File: src/rtl/brainhack_pkg.sv
`default_nettype none
// ============================================================================
// Module   : brainhack_pkg
// Purpose  : Instruction encodings, widths and error codes shared with the core.
// Revision : 1.0 - initial release
// ============================================================================
package brainhack_pkg;

    localparam int INSTR_W      = 3;
    localparam int PRG_ADDR_W   = 8;
    localparam int STACK_ADDR_W = 4;

    localparam logic [INSTR_W-1:0] INSTR_NOP        = 3'b000;
    localparam logic [INSTR_W-1:0] INSTR_TAPE_INC   = 3'b010;
    localparam logic [INSTR_W-1:0] INSTR_TAPE_DEC   = 3'b011;
    localparam logic [INSTR_W-1:0] INSTR_PTR_INC    = 3'b100;
    localparam logic [INSTR_W-1:0] INSTR_PTR_DEC    = 3'b101;
    localparam logic [INSTR_W-1:0] INSTR_LOOP_START = 3'b110;
    localparam logic [INSTR_W-1:0] INSTR_LOOP_END   = 3'b111;

    localparam logic [1:0] ERR_TOO_LONG  = 2'b00;
    localparam logic [1:0] ERR_NEST_OVF  = 2'b01;
    localparam logic [1:0] ERR_UNMATCHED = 2'b10;
    localparam logic [1:0] ERR_UNCLOSED  = 2'b11;

    typedef enum logic [1:0] {
        ST_LOAD  = 2'd0,
        ST_FILL  = 2'd1,
        ST_DONE  = 2'd2,
        ST_ERROR = 2'd3
    } loader_state_t;

endpackage
`default_nettype wire

File: src/rtl/bf_char_decoder.sv
`default_nettype none
// ============================================================================
// Module   : bf_char_decoder
// Purpose  : Classifies a source byte as command, terminator or comment.
// Revision : 1.0 - initial release
// ============================================================================
module bf_char_decoder
    import brainhack_pkg::*;
#(
    parameter logic [7:0] TERMINATOR = 8'h21
) (
    input  logic [7:0]         i_byte,
    output logic               o_is_cmd,
    output logic               o_is_term,
    output logic [INSTR_W-1:0] o_instr
);

    always_comb begin
        o_is_cmd  = 1'b0;
        o_is_term = 1'b0;
        o_instr   = INSTR_NOP;
        if (i_byte == 8'h00 || i_byte == TERMINATOR) begin
            o_is_term = 1'b1;
        end else begin
            o_is_cmd = 1'b1;
            case (i_byte)
                8'h2B:   o_instr = INSTR_TAPE_INC;   // '+'
                8'h2D:   o_instr = INSTR_TAPE_DEC;   // '-'
                8'h3E:   o_instr = INSTR_PTR_INC;    // '>'
                8'h3C:   o_instr = INSTR_PTR_DEC;    // '<'
                8'h5B:   o_instr = INSTR_LOOP_START; // '['
                8'h5D:   o_instr = INSTR_LOOP_END;   // ']'
                default: o_is_cmd = 1'b0;
            endcase
        end
    end

endmodule
`default_nettype wire

File: src/rtl/bf_program_loader.sv
`default_nettype none
// ============================================================================
// Module   : bf_program_loader
// Purpose  : Streams Brainfuck source into program memory, checks brackets
//            and length, nop-fills the remainder and raises o_run.
// Revision : 1.0 - initial release
// ============================================================================
module bf_program_loader
    import brainhack_pkg::*;
#(
    parameter int         PRGMEM_ADDR_WIDTH = 8,
    parameter int         STACK_DEPTH       = 16,
    parameter logic [7:0] TERMINATOR        = 8'h21
) (
    input  logic                         i_clock,
    input  logic                         i_reset_n,
    input  logic [7:0]                   i_rx_data,
    input  logic                         i_rx_valid,
    output logic                         o_rx_ready,
    input  logic                         i_reload,
    output logic                         o_prgmem_in,
    output logic [PRGMEM_ADDR_WIDTH-1:0] o_prgmem_addr,
    output logic [INSTR_W-1:0]           o_prgmem_data,
    output logic [PRGMEM_ADDR_WIDTH:0]   o_prog_len,
    output logic                         o_run,
    output logic                         o_error,
    output logic [1:0]                   o_error_code
);

    localparam int LEN_W   = PRGMEM_ADDR_WIDTH + 1;
    localparam int DEPTH_W = $clog2(STACK_DEPTH + 1);
    localparam logic [LEN_W-1:0]   c_MAX_LEN   = LEN_W'(1) << PRGMEM_ADDR_WIDTH;
    localparam logic [DEPTH_W-1:0] c_MAX_DEPTH = DEPTH_W'(STACK_DEPTH);

    loader_state_t                r_state, w_state_nx;
    logic [LEN_W-1:0]             r_prog_len, w_len_nx;
    logic [LEN_W-1:0]             r_fill, w_fill_nx;
    logic [DEPTH_W-1:0]           r_depth, w_depth_nx;
    logic                         r_we, w_we_nx;
    logic [PRGMEM_ADDR_WIDTH-1:0] r_addr, w_addr_nx;
    logic [INSTR_W-1:0]           r_data, w_data_nx;
    logic                         r_run, w_run_nx;
    logic                         r_error, w_error_nx;
    logic [1:0]                   r_code, w_code_nx;
    logic                         r_rx_ready, w_rx_ready_nx;

    logic               w_is_cmd;
    logic               w_is_term;
    logic [INSTR_W-1:0] w_instr;
    logic               w_accept;

    bf_char_decoder #(
        .TERMINATOR (TERMINATOR)
    ) u_decoder (
        .i_byte    (i_rx_data),
        .o_is_cmd  (w_is_cmd),
        .o_is_term (w_is_term),
        .o_instr   (w_instr)
    );

    assign w_accept = i_rx_valid && r_rx_ready;

    always_comb begin
        w_state_nx = r_state;
        w_len_nx   = r_prog_len;
        w_fill_nx  = r_fill;
        w_depth_nx = r_depth;
        w_we_nx    = 1'b0;
        w_addr_nx  = r_addr;
        w_data_nx  = r_data;
        w_run_nx   = r_run;
        w_error_nx = r_error;
        w_code_nx  = r_code;
        case (r_state)
            ST_LOAD: begin
                if (w_accept && w_is_term) begin
                    if (r_depth != '0) begin
                        w_state_nx = ST_ERROR;
                        w_error_nx = 1'b1;
                        w_code_nx  = ERR_UNCLOSED;
                    end else if (r_prog_len == c_MAX_LEN) begin
                        w_state_nx = ST_DONE;
                        w_run_nx   = 1'b1;
                    end else begin
                        // First fill write issues together with the FILL entry.
                        w_state_nx = ST_FILL;
                        w_we_nx    = 1'b1;
                        w_addr_nx  = r_prog_len[PRGMEM_ADDR_WIDTH-1:0];
                        w_data_nx  = INSTR_NOP;
                        w_fill_nx  = r_prog_len + LEN_W'(1);
                    end
                end else if (w_accept && w_is_cmd) begin
                    if (r_prog_len == c_MAX_LEN) begin
                        w_state_nx = ST_ERROR;
                        w_error_nx = 1'b1;
                        w_code_nx  = ERR_TOO_LONG;
                    end else if (w_instr == INSTR_LOOP_START && r_depth == c_MAX_DEPTH) begin
                        w_state_nx = ST_ERROR;
                        w_error_nx = 1'b1;
                        w_code_nx  = ERR_NEST_OVF;
                    end else if (w_instr == INSTR_LOOP_END && r_depth == '0) begin
                        w_state_nx = ST_ERROR;
                        w_error_nx = 1'b1;
                        w_code_nx  = ERR_UNMATCHED;
                    end else begin
                        w_we_nx   = 1'b1;
                        w_addr_nx = r_prog_len[PRGMEM_ADDR_WIDTH-1:0];
                        w_data_nx = w_instr;
                        w_len_nx  = r_prog_len + LEN_W'(1);
                        if (w_instr == INSTR_LOOP_START) begin
                            w_depth_nx = r_depth + DEPTH_W'(1);
                        end else if (w_instr == INSTR_LOOP_END) begin
                            w_depth_nx = r_depth - DEPTH_W'(1);
                        end
                    end
                end
            end
            ST_FILL: begin
                if (r_fill == c_MAX_LEN) begin
                    w_state_nx = ST_DONE;
                    w_run_nx   = 1'b1;
                end else begin
                    w_we_nx   = 1'b1;
                    w_addr_nx = r_fill[PRGMEM_ADDR_WIDTH-1:0];
                    w_data_nx = INSTR_NOP;
                    w_fill_nx = r_fill + LEN_W'(1);
                end
            end
            ST_DONE, ST_ERROR: begin
                if (i_reload) begin
                    w_state_nx = ST_LOAD;
                    w_len_nx   = '0;
                    w_fill_nx  = '0;
                    w_depth_nx = '0;
                    w_addr_nx  = '0;
                    w_data_nx  = INSTR_NOP;
                    w_run_nx   = 1'b0;
                    w_error_nx = 1'b0;
                    w_code_nx  = 2'b00;
                end
            end
            default: w_state_nx = ST_LOAD;
        endcase
        // Registered ready keeps it independent of i_rx_valid.
        w_rx_ready_nx = (w_state_nx == ST_LOAD) || (w_state_nx == ST_ERROR);
    end

    always_ff @(posedge i_clock) begin
        if (!i_reset_n) begin
            r_state    <= ST_LOAD;
            r_prog_len <= '0;
            r_fill     <= '0;
            r_depth    <= '0;
            r_we       <= 1'b0;
            r_addr     <= '0;
            r_data     <= INSTR_NOP;
            r_run      <= 1'b0;
            r_error    <= 1'b0;
            r_code     <= 2'b00;
            r_rx_ready <= 1'b1;
        end else begin
            r_state    <= w_state_nx;
            r_prog_len <= w_len_nx;
            r_fill     <= w_fill_nx;
            r_depth    <= w_depth_nx;
            r_we       <= w_we_nx;
            r_addr     <= w_addr_nx;
            r_data     <= w_data_nx;
            r_run      <= w_run_nx;
            r_error    <= w_error_nx;
            r_code     <= w_code_nx;
            r_rx_ready <= w_rx_ready_nx;
        end
    end

    assign o_rx_ready    = r_rx_ready;
    assign o_prgmem_in   = r_we;
    assign o_prgmem_addr = r_addr;
    assign o_prgmem_data = r_data;
    assign o_prog_len    = r_prog_len;
    assign o_run         = r_run;
    assign o_error       = r_error;
    assign o_error_code  = r_code;

endmodule
`default_nettype wire

File: config.mk
export PLATFORM = ihp-sg13g2
export DESIGN_NAME = bf_program_loader
export DESIGN_NICKNAME = d
export VERILOG_FILES = /design/src/rtl/brainhack_pkg.sv /design/src/rtl/bf_char_decoder.sv /design/src/rtl/bf_program_loader.sv
export SDC_FILE = /design/constraint.sdc
export NUM_CORES = 1
export LEC_CHECK = 0
export BUFFER_PORTS_ARGS = -buffer_cell sg13g2_buf_2
export CAP_MARGIN = 25
export CORE_ASPECT_RATIO = 2
export CORE_MARGIN = 20
export CORE_UTILIZATION = 61
export DETAILED_ROUTE_END_ITERATION = 8
export GPL_ROUTABILITY_DRIVEN = 0
export PLACE_DENSITY = 0.84
export SYNTH_ARGS = -nofsm -noshare
export SYNTH_HDL_FRONTEND = slang
export SYNTH_SLANG_ARGS = --single-unit
File: constraint.sdc
create_clock -name i_clock -period 2.1 [get_ports i_clock]
set_input_delay 0.315 -clock i_clock [delete_from_list [all_inputs] [get_ports i_clock]]
set_output_delay 0.315 -clock i_clock [all_outputs]
set_load 0.02 [all_outputs]
* Word-level counts from Yosys, hierarchy flattened *
Index checks and enable logic that the tools add are counted.

storage, ports and cells
  bits in registers = 42
  input port bits = 12
  output and inout bits = 26
  logic and storage cells = 156

cells by class
  add/subtract/negate cells = 4
  equal/unequal tests = 34
  muxes and demuxes = 86
  reduce and logical (&&, ||, !) cells = 21

operator list
  operator               count
  $mux W9                10
  $mux W8                9
  $eq A8 B6 Y1 const B   5
  $mux W5                8
  $mux W2                16
  $mux W3                10
  $pmux W9 S3            1
  $pmux W8 S3            1
  $mux W1                22
  $ne A2 B2 Y1 const B   11
  $add A9 B1 Y9 const B  2
  $eq A9 B9 Y1 const B   2
  $ne A3 B3 Y1 const B   6
  $pmux W3 S6            1
  $pmux W9 S2            1
  $eq A8 B7 Y1 const B   2
  $reduce_and A5 Y1      3
  $reduce_and A7 Y1      2
  $pmux W5 S2            1
  $pmux W3 S3            1
  $logic_not A8 Y1       1
  $reduce_and A8 Y1      1
  $eq A2 B2 Y1 const B   3
  $eq A3 B3 Y1 const B   2
  other kinds (17)       24

* Longest topological paths before layout *
Gate-level depths: netlist (run 1).

  depth in word-level cells = 13
  gate-level depth with buffers = 10
  gate-level depth less buffers = 6

* Modules after synthesis *
Synthesis (run 1) repeated with hierarchy kept, for this count alone.

second synthesis, totals
  cells, all modules = 366
  area total of the unflattened synthesis = 5337.8 µm²

modules (own cells, without submodules)
  module             times used  cells each  area each (µm²)  sequential area each (µm²)
  bf_program_loader  1           336         5004.1           2057.5
  bf_char_decoder    1           30          333.7            0.0

* Worst setup path after synthesis (run 1) *
No wires, ideal clock.

  path type = input port to flip-flop
  start = input i_rx_data[1]
  end = register r_fill[0]
  data arrival time = 1351 ps
  setup slack = 623 ps
  stages = 9
  cells stage by stage = buf_8 nor4_2 and4_1 buf_8 nand3_1 a21oi_2 buf_8 nand3b_1 a21oi_1

between the ends
  longest elaborated chain between the ends = 6

RTL lines
  item                                              line                      text
  from (decl)                                       bf_program_loader.sv:17   input logic [7:0] i_rx_data,
  $eq A8 B6 Y1 or $logic_not A8 Y1 (tied branches)  bf_char_decoder.sv:22     if (i_byte == 8'h00 || i_byte == TERMINATOR) begin
  $logic_or A1 B1 Y1 *                              bf_char_decoder.sv:22
  $mux W1 *                                         bf_char_decoder.sv:22
  $logic_and A1 B1 Y1 *                             bf_program_loader.sv:76   if (w_accept && w_is_term) begin
  $ne A2 B2 Y1 (no source line) *                   -
  $reduce_and A5 Y1 (no source line) *              -
  to (signal assigned)                              bf_program_loader.sv:164  r_fill <= w_fill_nx;
  to (decl)                                         bf_program_loader.sv:37   logic [LEN_W-1:0] r_fill, w_fill_nx;

Every way passes the cells marked *; elsewhere a longest branch is shown, timed or not.
A chain may end at the register's enable or synchronous reset.

* Worst setup path in the final report (run 1) *
  start = register r_depth[1]
  end = register r_data[2], in the netlist o_prgmem_data[2]

between the ends
  longest elaborated chain between the ends = 4

RTL lines
  item                                              line                                               text
  from (decl)                                       bf_program_loader.sv:38                            logic [DEPTH_W-1:0] r_depth, w_depth_nx;
  from (signal assigned)                            bf_program_loader.sv:165                           r_depth <= w_depth_nx;
  $eq A5 B5 Y1 or $logic_not A5 Y1 (tied branches)  bf_program_loader.sv:97, bf_program_loader.sv:101
  $logic_and A1 B1 Y1 (on tied branches)            bf_program_loader.sv:97, bf_program_loader.sv:101
  $ne A3 B3 Y1 (no source line)                     -
  $reduce_and A7 Y1 (no source line) *              -
  to (signal assigned)                              bf_program_loader.sv:168                           r_data <= w_data_nx;
  to (decl)                                         bf_program_loader.sv:41                            logic [INSTR_W-1:0] r_data, w_data_nx;

Marked as above.

==> results_dict.tcl, run 1 <==
set metrics [dict create \
    clock.fmax_mhz 579 \
    slew_violations 0 \
    via_per_inst 6.69 \
    finalWorstSetupSlack_ns 0.374 \
    clk_pin_slew_ns 0.05 \
    finalSetupViolCount 0 \
    hold_viol 0 \
    startpoint_type "flip-flop" \
    placed_area_sq_mm 0.00627 \
    antenna_found_initial 0 \
    synth_seq_area_share_pct 35.4 \
    die_x_um 109 \
    yosys_most_used_dff "dfrbpq_1" \
    drive_above_1_share_pct 10.6 \
    fp-row-count 35 \
    dp_slack_ns 0.226 \
    grt_pass1_wl_mm 20.1 \
    yosysUniqueCellTypes 33 \
    p_leak_uw 0.186 \
    area_growth_pct 10.7 \
    die_y_um 178 \
    cts_tree "built" \
    final_area_sq_mm 0.00643 \
    run_status "completed" \
    cp_common_cell "buf_1" \
    postCtsSetupRepairBufs 0 \
    initial_core_util_pct 64.0 \
    worst-r2r-cell-count 8 \
    synth.most_common_cell "nand2_1" \
    ys_warn_count 1 \
    drt_iter0_markers 336 \
    die-area_sq_mm 0.0194 \
    cp-end-kind "flip-flop" \
    fin_skew_ns 0.00987 \
    dr.pass1.iters 4 \
    vias 3397 \
    grtUsagemetal3_pct 10.9 \
    vdd_drop_max_v 0.00439 \
    clockRootBuffer "buf_4" \
    io_buffer_count 37 \
    synthCells 422 \
    ioPinCount 38 \
    hold_slack_ns 0.299 \
    relSlewSlack_pct 85.1 \
    use_metal4_pct 1.84 \
    crit_chain "or4_1 -> nor4_2 -> a21oi_2 -> o21ai_1 -> buf_1 -> buf_1 -> nand4_1 -> nand3_1" \
    cts_hold_buf 0 \
    critPathMaxStageDelay_ns 0.27 \
    hold_depth 2 \
    drc_errors 0 \
    grtUsageTotal_pct 9.46 \
    cp.arrival_ns 1.84 \
    power_density_mw_per_mm2 237 \
    rsz0062_at_grt "false" \
    syn_area_sq_mm 0.00581 \
    tns_ns 0 \
    cts_buffers 9 \
    clk_latency_ns 0.24 \
    syn_area_per_cell_sq_um 13.8 \
    crit_required_ns 2.21 \
    hpwl_mm 10.1 \
    grt_util_metal2_pct 28.0 \
    n_antenna_cell 0 \
    cp_slowest_cell "or4_1" \
    maxCapViolations 0 \
    busiest_layer "Metal2" \
    worstSetupPathType "flip-flop to flip-flop" \
    ys_ff_latch 42 \
    post_cts_resized 0 \
    nets 516 \
    overflow 0 \
    yosysTopAreaCell "dfrbpq_1" \
    finalPower_uw 1520 \
    antenna_left 0 \
    synth.area.top_cells "dfrbpq_1 35%, nand2_1 6.9%, nand3_1 6.4%" \
    avgRoutedWirePerCell_um 25.0 \
    grt_start_max_net_pins 9 \
    tap_cells 0 \
    first_global_vias 3141 \
    netlist.area_leader.share_pct 35.4 \
    synth_commonest_cells "55 x nand2_1, 42 x dfrbpq_1, 41 x nand3_1" \
    finalWirelength_mm 12.7 \
    cts.sinks 42 \
    cts_buffer_depth 2 \
    path_max_fanout 8 \
    drv_fanout 0 \
    worstMarginPinSlew_ns 0.374 \
    htree_levels 3 \
    coreArea_sq_mm 0.00908 \
    worstHoldPathType "flip-flop to flip-flop" \
    fin_crit_ns 1.73 \
    fin_crit_sh_pct 82.2 \
]
## sequential cells by signal, summed over array words and instances, names as in the netlist
register       count
o_prog_len         9
r_fill             9
o_prgmem_addr      8
r_depth            5
o_prgmem_data      3
o_error_code       2
r_state            2
o_error            1
o_prgmem_in        1
o_run              1
o_rx_ready         1
## final cells by class
type | instances | area [sq um]
Fill cell | 484 | 2650
Tie cell | 42 | 305
Multi-Input combinational cell | 328 | 3270
Inverter | 14 | 81.6
Timing Repair Buffer | 67 | 557
Clock inverter | 6 | 32.7
Clock buffer | 9 | 131
Sequential cell | 42 | 2060
## critical path: cells and delay by family, from the launching register on
family	cells	cell delay [ns]
compound gates	2	0.37
buf+inv	2	0.32
flops	1	0.24
simple gates	4	0.67
## report_power, final
part / internal (uW) / total, uW / switching (uW)
registers: 1080 / 1080 / 2.52
logic: 23.3 / 78.0 / 54.6
clock network: 166 / 364 / 197
## path summary, 6_finish.rpt
path,startpoint,endpoint,slack [ns]
max,r_depth[1],o_prgmem_data[2],0.37
min,o_prgmem_data[0],o_prgmem_data[0],0.30
min reg2reg,o_prgmem_data[0],o_prgmem_data[0],0.30
max reg2reg,r_depth[1],o_prgmem_data[2],0.37
## logic make-up (layout without fill, tap and decap cells)
family / count (synthesis) / count (layout) / share of synthesized area, %
AO/OA/AOI/OAI: 88 / 88 / 15.6
XOR/XNOR: 13 / 13 / 3.25
buffers and inverters: 51 / 96 / 8.19
flip-flops: 42 / 42 / 35.4
multiplexers: 7 / 7 / 2.19
other: 1 / 42 / 0.125
AND/OR/NAND/NOR: 220 / 220 / 35.2
## stage by stage
step	instances	util, %
after global routing	508	70.8
after detailed placement	493	69.0
after global placement	493	69.0
final	508	70.8
after floorplan	463	-
after CTS	508	70.8
## per-layer routing
metal / wire length, um / part of all wire (%)
Metal2: 6750 / 53
Metal3: 4340 / 34
Metal4: 1580 / 12
Metal5: 4 / 0.032
## cells in the final DEF (no fill, tap or decap)
| cell type | instances |
|---|---|
| nor4_2 | 3 |
| nand4_1 | 13 |
| o21ai_1 | 28 |
| a21o_1 | 6 |
| nor2_1 | 20 |
| tiehi | 42 |
| inv_4 | 1 |
| a21oi_2 | 2 |
| dfrbpq_1 | 42 |
| or3_1 | 1 |
| nor2b_1 | 3 |
| and3_1 | 3 |
| nor3_1 | 8 |
| and2_1 | 21 |
| or4_1 | 5 |
| inv_1 | 19 |
| a221oi_1 | 10 |
| nand2_1 | 55 |
| or2_1 | 12 |
| buf_4 | 9 |
| nand3b_1 | 8 |
| nor4_1 | 6 |
| nand3_1 | 41 |
| and4_1 | 8 |
| buf_2 | 39 |
| xnor2_1 | 10 |
| nand2b_1 | 13 |
| buf_1 | 28 |
| mux2_1 | 7 |
| xor2_1 | 3 |
| a21oi_1 | 31 |
| a22oi_1 | 11 |
No activity file was read; power rests on OpenSTA's default activity.
==> run 2, diff against run 1 <==
Settings changed: ABC_AREA set to 1, CORE_UTILIZATION 61 to 59, PLACE_DENSITY 0.84 to 0.83.
Clock period 2.1 ns to 1.8 ns, I/O delays scaled along.
==> run 2 against run 1 <==
Effect of this change:
- final area shrank 10%
- wire length shrank 18%
- count of clock-buffer cells in the layout is the same
- hold slack gained 0.011 ns
- sequential cell count is the same
- power grew 22%
- synthesized cell count shrank 8.3%
- combinational power grew 73%
- largest cell class unchanged
- highest routed layer unchanged
==> results_dict.tcl, run 2 <==
set metrics [dict create \
    die-area_sq_mm 0.0179 \
    yosysTopAreaCell "dfrbpq_1" \
    p_leak_uw 0.161 \
    dr.pass1.iters 6 \
    relSlewSlack_pct 88.2 \
    yosys_most_used_dff "dfrbpq_1" \
    cts_buffer_depth 2 \
    layout_commonest_cell "nand2_1" \
    run_status "completed" \
    hold_slack_ns 0.310 \
    final_area_sq_mm 0.00578 \
    startpoint_type "flip-flop" \
    swShare_pct 17.8 \
    io_buffer_count 37 \
    clockRootBuffer "buf_4" \
    drt_iter0_markers 214 \
    placed_area_sq_mm 0.00561 \
    die_y_um 170 \
    via_per_inst 5.80 \
    cp.arrival_ns 1.62 \
    drive_above_1_share_pct 16.2 \
    p_clk_share_pct 22.8 \
    hold_viol 0 \
    finalSetupViolCount 0 \
    final-seq-area_sq_mm 0.00206 \
    drv_fanout 0 \
    clock.fmax_mhz 665 \
    yosysUniqueCellTypes 27 \
    tap_cells 0 \
    power_switching_uw 331 \
    die_x_um 105 \
    fp-row-count 33 \
    grt_start_max_net_pins 9 \
    fin_crit_sh_pct 83.6 \
    htree_levels 3 \
    postCtsSetupRepairBufs 0 \
    fin_skew_ns 0.00906 \
    drc_errors 0 \
    finalWirelength_mm 10.3 \
    antenna_left 0 \
    rsz0062_at_grt "false" \
    grtUsageTotal_pct 8.52 \
    cp-end-kind "flip-flop" \
    seqPwrFrac_pct 69.9 \
    cts_hold_buf 0 \
    grt_pass1_wl_mm 16.4 \
    overflow 0 \
    pwr-share-comb_pct 7.3 \
    initial_core_util_pct 62.1 \
    layout_common_cells "64 x nand2_1, 56 x inv_1, 42 x dfrbpq_1, 42 x tiehi, 39 x nor2_1" \
    syn_area_sq_mm 0.00502 \
    slew_violations 0 \
    synth_seq_area_share_pct 41.0 \
    hpwl_mm 8.50 \
    multi_input_area_sq_mm 0.00251 \
    ys_ff_latch 42 \
    clk_latency_ns 0.23 \
    avgRoutedWirePerCell_um 21.4 \
    antenna_found_initial 0 \
    cts_tree "built" \
    syn_area_per_cell_sq_um 13.0 \
    vdd_drop_max_v 0.00411 \
    synthCells 387 \
    post_cts_resized 0 \
    synth_commonest_cells "64 x nand2_1, 50 x inv_1, 42 x dfrbpq_1" \
    cts_buffers 9 \
    fin_crit_ns 1.50 \
    area_growth_pct 15.1 \
    clk_pin_slew_ns 0.05 \
    power_density_mw_per_mm2 321 \
    tns_ns 0 \
    worstMarginPinSlew_ns 0.295 \
    path_max_fanout 5 \
    crit_required_ns 1.92 \
    internal_power_uw 1520 \
    vias 2796 \
    cts.sinks 42 \
    ys_warn_count 1 \
    worst-r2r-setup-slack_ns 0.30 \
    maxCapViolations 0 \
    worstHoldPathType "flip-flop to flip-flop" \
    worstSetupPathType "flip-flop to flip-flop" \
    ioPinCount 38 \
    synth.most_common_cell "nand2_1" \
    netlist.area_leader.share_pct 41.0 \
    first_global_vias 2531 \
    coreArea_sq_mm 0.00808 \
    n_antenna_cell 0 \
    fill_cells 456 \
    synth.area.top_cells "dfrbpq_1 41%, nand2_1 9.3%, a21oi_1 6.0%" \
    nets 490 \
]
-- run 2: logic make-up (layout without fill, tap and decap cells) --
group | Yosys count | after routing | share of synthesized area, %
xor gates and xnor gates | 8 | 8 | 2.31
and+or+nand+nor | 181 | 181 | 30.6
AOI/OAI and AO/OA | 88 | 88 | 17.0
other | 1 | 42 | 0.145
buffers and inverters | 67 | 121 | 8.96
DFF | 42 | 42 | 41.0
-- run 2: per-stage QoR --
| stage | setup slack (ns) | power, uW | util (%) | std cells |
|---|---|---|---|---|
| 6_report | 0.295 | 1860 | 71.5 | 482 |
| 4_1_cts | 0.301 | 1860 | 71.5 | 482 |
| 3_3_place_gp | 0.144 | 1450 | 69.5 | 467 |
| 5_1_grt | 0.163 | 1920 | 71.5 | 482 |
| 3_5_place_dp | 0.120 | 1450 | 69.5 | 467 |
| 2_1_floorplan | 0.496 | 1400 | - | 428 |
-- run 2: final timing paths --
path	start	to	depth (start not counted)
worst max-delay path	o_prog_len[1]	r_fill[8]	9
worst min-delay path	o_error	o_error	2
worst max register to register	o_prog_len[1]	r_fill[8]	9
worst min register to register	o_error	o_error	2
-- run 2: final cells by class --
type                       instances  share of cell area [%]
clock inverter                     6                   0.565
sequential                        42                    35.6
tie                               42                    5.28
clock buffer                       9                    2.26
multi-input combinational        277                    43.4
timing repair buffer              51                    7.57
inverter                          55                    5.34
-- run 2: metal layers --
metal | track usage, % | wire length [um] | vias to the layer above
Metal2 | 27.1 | 6410 | 1235
Metal4 | 0.684 | 802 | 2
Metal5 | 0 | 3 | -
Metal3 | 8.85 | 3110 | 123
Metal1 | - | - | 1436
-- run 2: critical path, cell delays in order (launching register included) --
cell and delay, ns:
dfrbpq_1 0.25, nand2_2 0.08, inv_1 0.07, nand3_1 0.18
nand3b_1 0.24, nand3b_1 0.18, xnor2_1 0.17, nand2_1 0.08
nand3_1 0.05, and2_1 0.08
-- run 2: power groups by stage --
stage / clock, uW / sequential, uW / combinational [uW]
6_report: 422 / 1300 / 135
5_1_grt: 466 / 1300 / 151
3_5_place_dp: 0 / 1310 / 134
3_3_place_gp: 0 / 1310 / 131
4_1_cts: 428 / 1300 / 134
2_1_floorplan: 0 / 1320 / 82.6
==> run 3, diff against run 2 <==
Clock period 1.8 ns to 1.54 ns, I/O delays scaled along.
==> run 3 against run 2 <==
Effect of this change:
- critical path depth up 1
- critical endpoint is now r_fill[4]
- non-clock buffer count up 19
- combinational power up 21%
==> results_dict.tcl, run 3 (synthesis results as in run 2) <==
set metrics [dict create \
    finalSetupViolCount 0 \
    metal2Wirelength_mm 6.11 \
    io_buffer_count 37 \
    timing.rr.start "r_depth[0]" \
    die_x_um 105 \
    crit_chain "nor2_1 -> nand2_1 -> nor2_1 -> nand3_1 -> nand2_2 -> inv_2 -> nor3_2 -> buf_2 -> o21ai_1 -> a21oi_1" \
    layout_commonest_cell "nand2_1" \
    worstHoldPathType "input port to flip-flop" \
    vdd_drop_max_v 0.00412 \
    coreArea_sq_mm 0.00808 \
    cp_slowest_cell "dfrbpq_1" \
    cts_buffers 9 \
    critPathMaxStageDelay_ns 0.22 \
    finalWirelength_mm 10.2 \
    cp.arrival_ns 1.49 \
    rsz0062_at_grt "true" \
    grt_start_max_net_pins 9 \
    hold_viol 0 \
    clk_pin_slew_ns 0.05 \
    cts_buffer_depth 2 \
    grtUsageTotal_pct 8.51 \
    vias 2833 \
    power_density_mw_per_mm2 365 \
    drc_errors 0 \
    ioPinCount 38 \
    fin_crit_ns 1.39 \
    cts_tree "built" \
    worstMarginPinSlew_ns 0.331 \
    tap_cells 0 \
    clock.fmax_mhz 720 \
    final-seq-area_sq_mm 0.00206 \
    final_area_sq_mm 0.00592 \
    avgRoutedWirePerCell_um 20.3 \
    initial_core_util_pct 62.1 \
    hpwl_mm 8.54 \
    fp-row-count 33 \
    htree_levels 3 \
    fin_crit_sh_pct 90.2 \
    relSlewSlack_pct 86.8 \
    fin_cells 501 \
    overflow 0 \
    maxCapViolations 0 \
    antenna_left 0 \
    cp-end-kind "flip-flop" \
    wl_metal4_mm 1.12 \
    drt_iter0_markers 147 \
    n_antenna_cell 0 \
    run_status "completed" \
    hold_start "i_reset_n" \
    nets 509 \
    worst-r2r-setup-slack_ns 0.15 \
    cts.sinks 42 \
    first_global_vias 2562 \
    dr.pass1.iters 4 \
    finalPower_uw 2160 \
    startpoint_type "flip-flop" \
    slew_violations 0 \
    path_max_fanout 8 \
    p_leak_uw 0.155 \
    placed_area_sq_mm 0.00575 \
    reg2reg_to "r_fill[4]" \
    via_per_inst 5.65 \
    die-area_sq_mm 0.0179 \
    cts_hold_buf 0 \
    die_y_um 170 \
    fin_skew_ns 0.00790 \
    cp_common_cell "nor2_1" \
    worstSetupEndpoint "r_fill[4]" \
    clockRootBuffer "buf_4" \
    multi_input_area_sq_mm 0.00251 \
    area_growth_pct 17.9 \
    critPathLaunch "r_depth[0]" \
    drive_above_1_share_pct 16.2 \
    grt_pass1_wl_mm 16.4 \
    antenna_found_initial 0 \
    clk_latency_ns 0.23 \
    fill_cells 440 \
    worst-r2r-cell-count 10 \
    placed_cells 485 \
    crit_required_ns 1.64 \
    drv_fanout 0 \
    wl_metal3_mm 2.97 \
    worstSetupPathType "flip-flop to flip-flop" \
    layout_common_cells "64 x nand2_1, 56 x inv_1, 42 x dfrbpq_1, 42 x tiehi, 40 x buf_2" \
]
[run 3: worst max-delay path, delay by kind of cell, from the launching register on]
kind / cells / cell delay [ns]
flops: 1 / 0.22
buf+inv: 2 / 0.22
simple gates: 6 / 0.66
compound gates: 2 / 0.16
[run 3: layer usage]
layer	share of wire, %	global-route usage (%)
Metal2	60	27.1
Metal3	29	8.75
Metal4	11	0.739
Metal5	0	0
[run 3: cell type report]
class / count / share of cell area, %
clock inverters: 6 / 0.552
multi-input cells: 277 / 42.3
flip-flops and latches: 42 / 34.8
inverters: 55 / 5.21
tie cells: 42 / 5.15
clock buffers: 9 / 2.21
repair buffers: 70 / 9.81
[run 3: stage by stage]
stage          utilization, %  hold WS (ns)  TNS (ns)  setup WS (ns)
6_report                 73.2         0.283         0          0.150
5_1_grt                  73.2         0.301   -0.0400        -0.0132
4_1_cts                  73.2         0.277         0          0.153
3_5_place_dp             71.1         0.299         0         0.0469
3_3_place_gp             71.1         0.294         0          0.104
2_1_floorplan               -         0.294         0          0.243
[run 3: what timing repair did]
item	4_1_cts	5_1_grt
setup buffers	0	1
resized for setup	0	0
setup endpoints to repair	0	5
endpoints found under the hold margin	0	0
[run 3: how the worst min path moves through the flow]
stage                            end  cells past startpoint
after floorplan           r_depth[1]                      2
after global placement       o_error                      2
after detailed placement     o_error                      2
after CTS                      o_run                      3
after global routing           o_run                      3
final                          o_run                      3
[run 3: report_power, final]
group	switching, uW	internal (uW)
Clock	255	226
Combinational	106	57.3
Sequential	13.5	1500
Total	375	1790
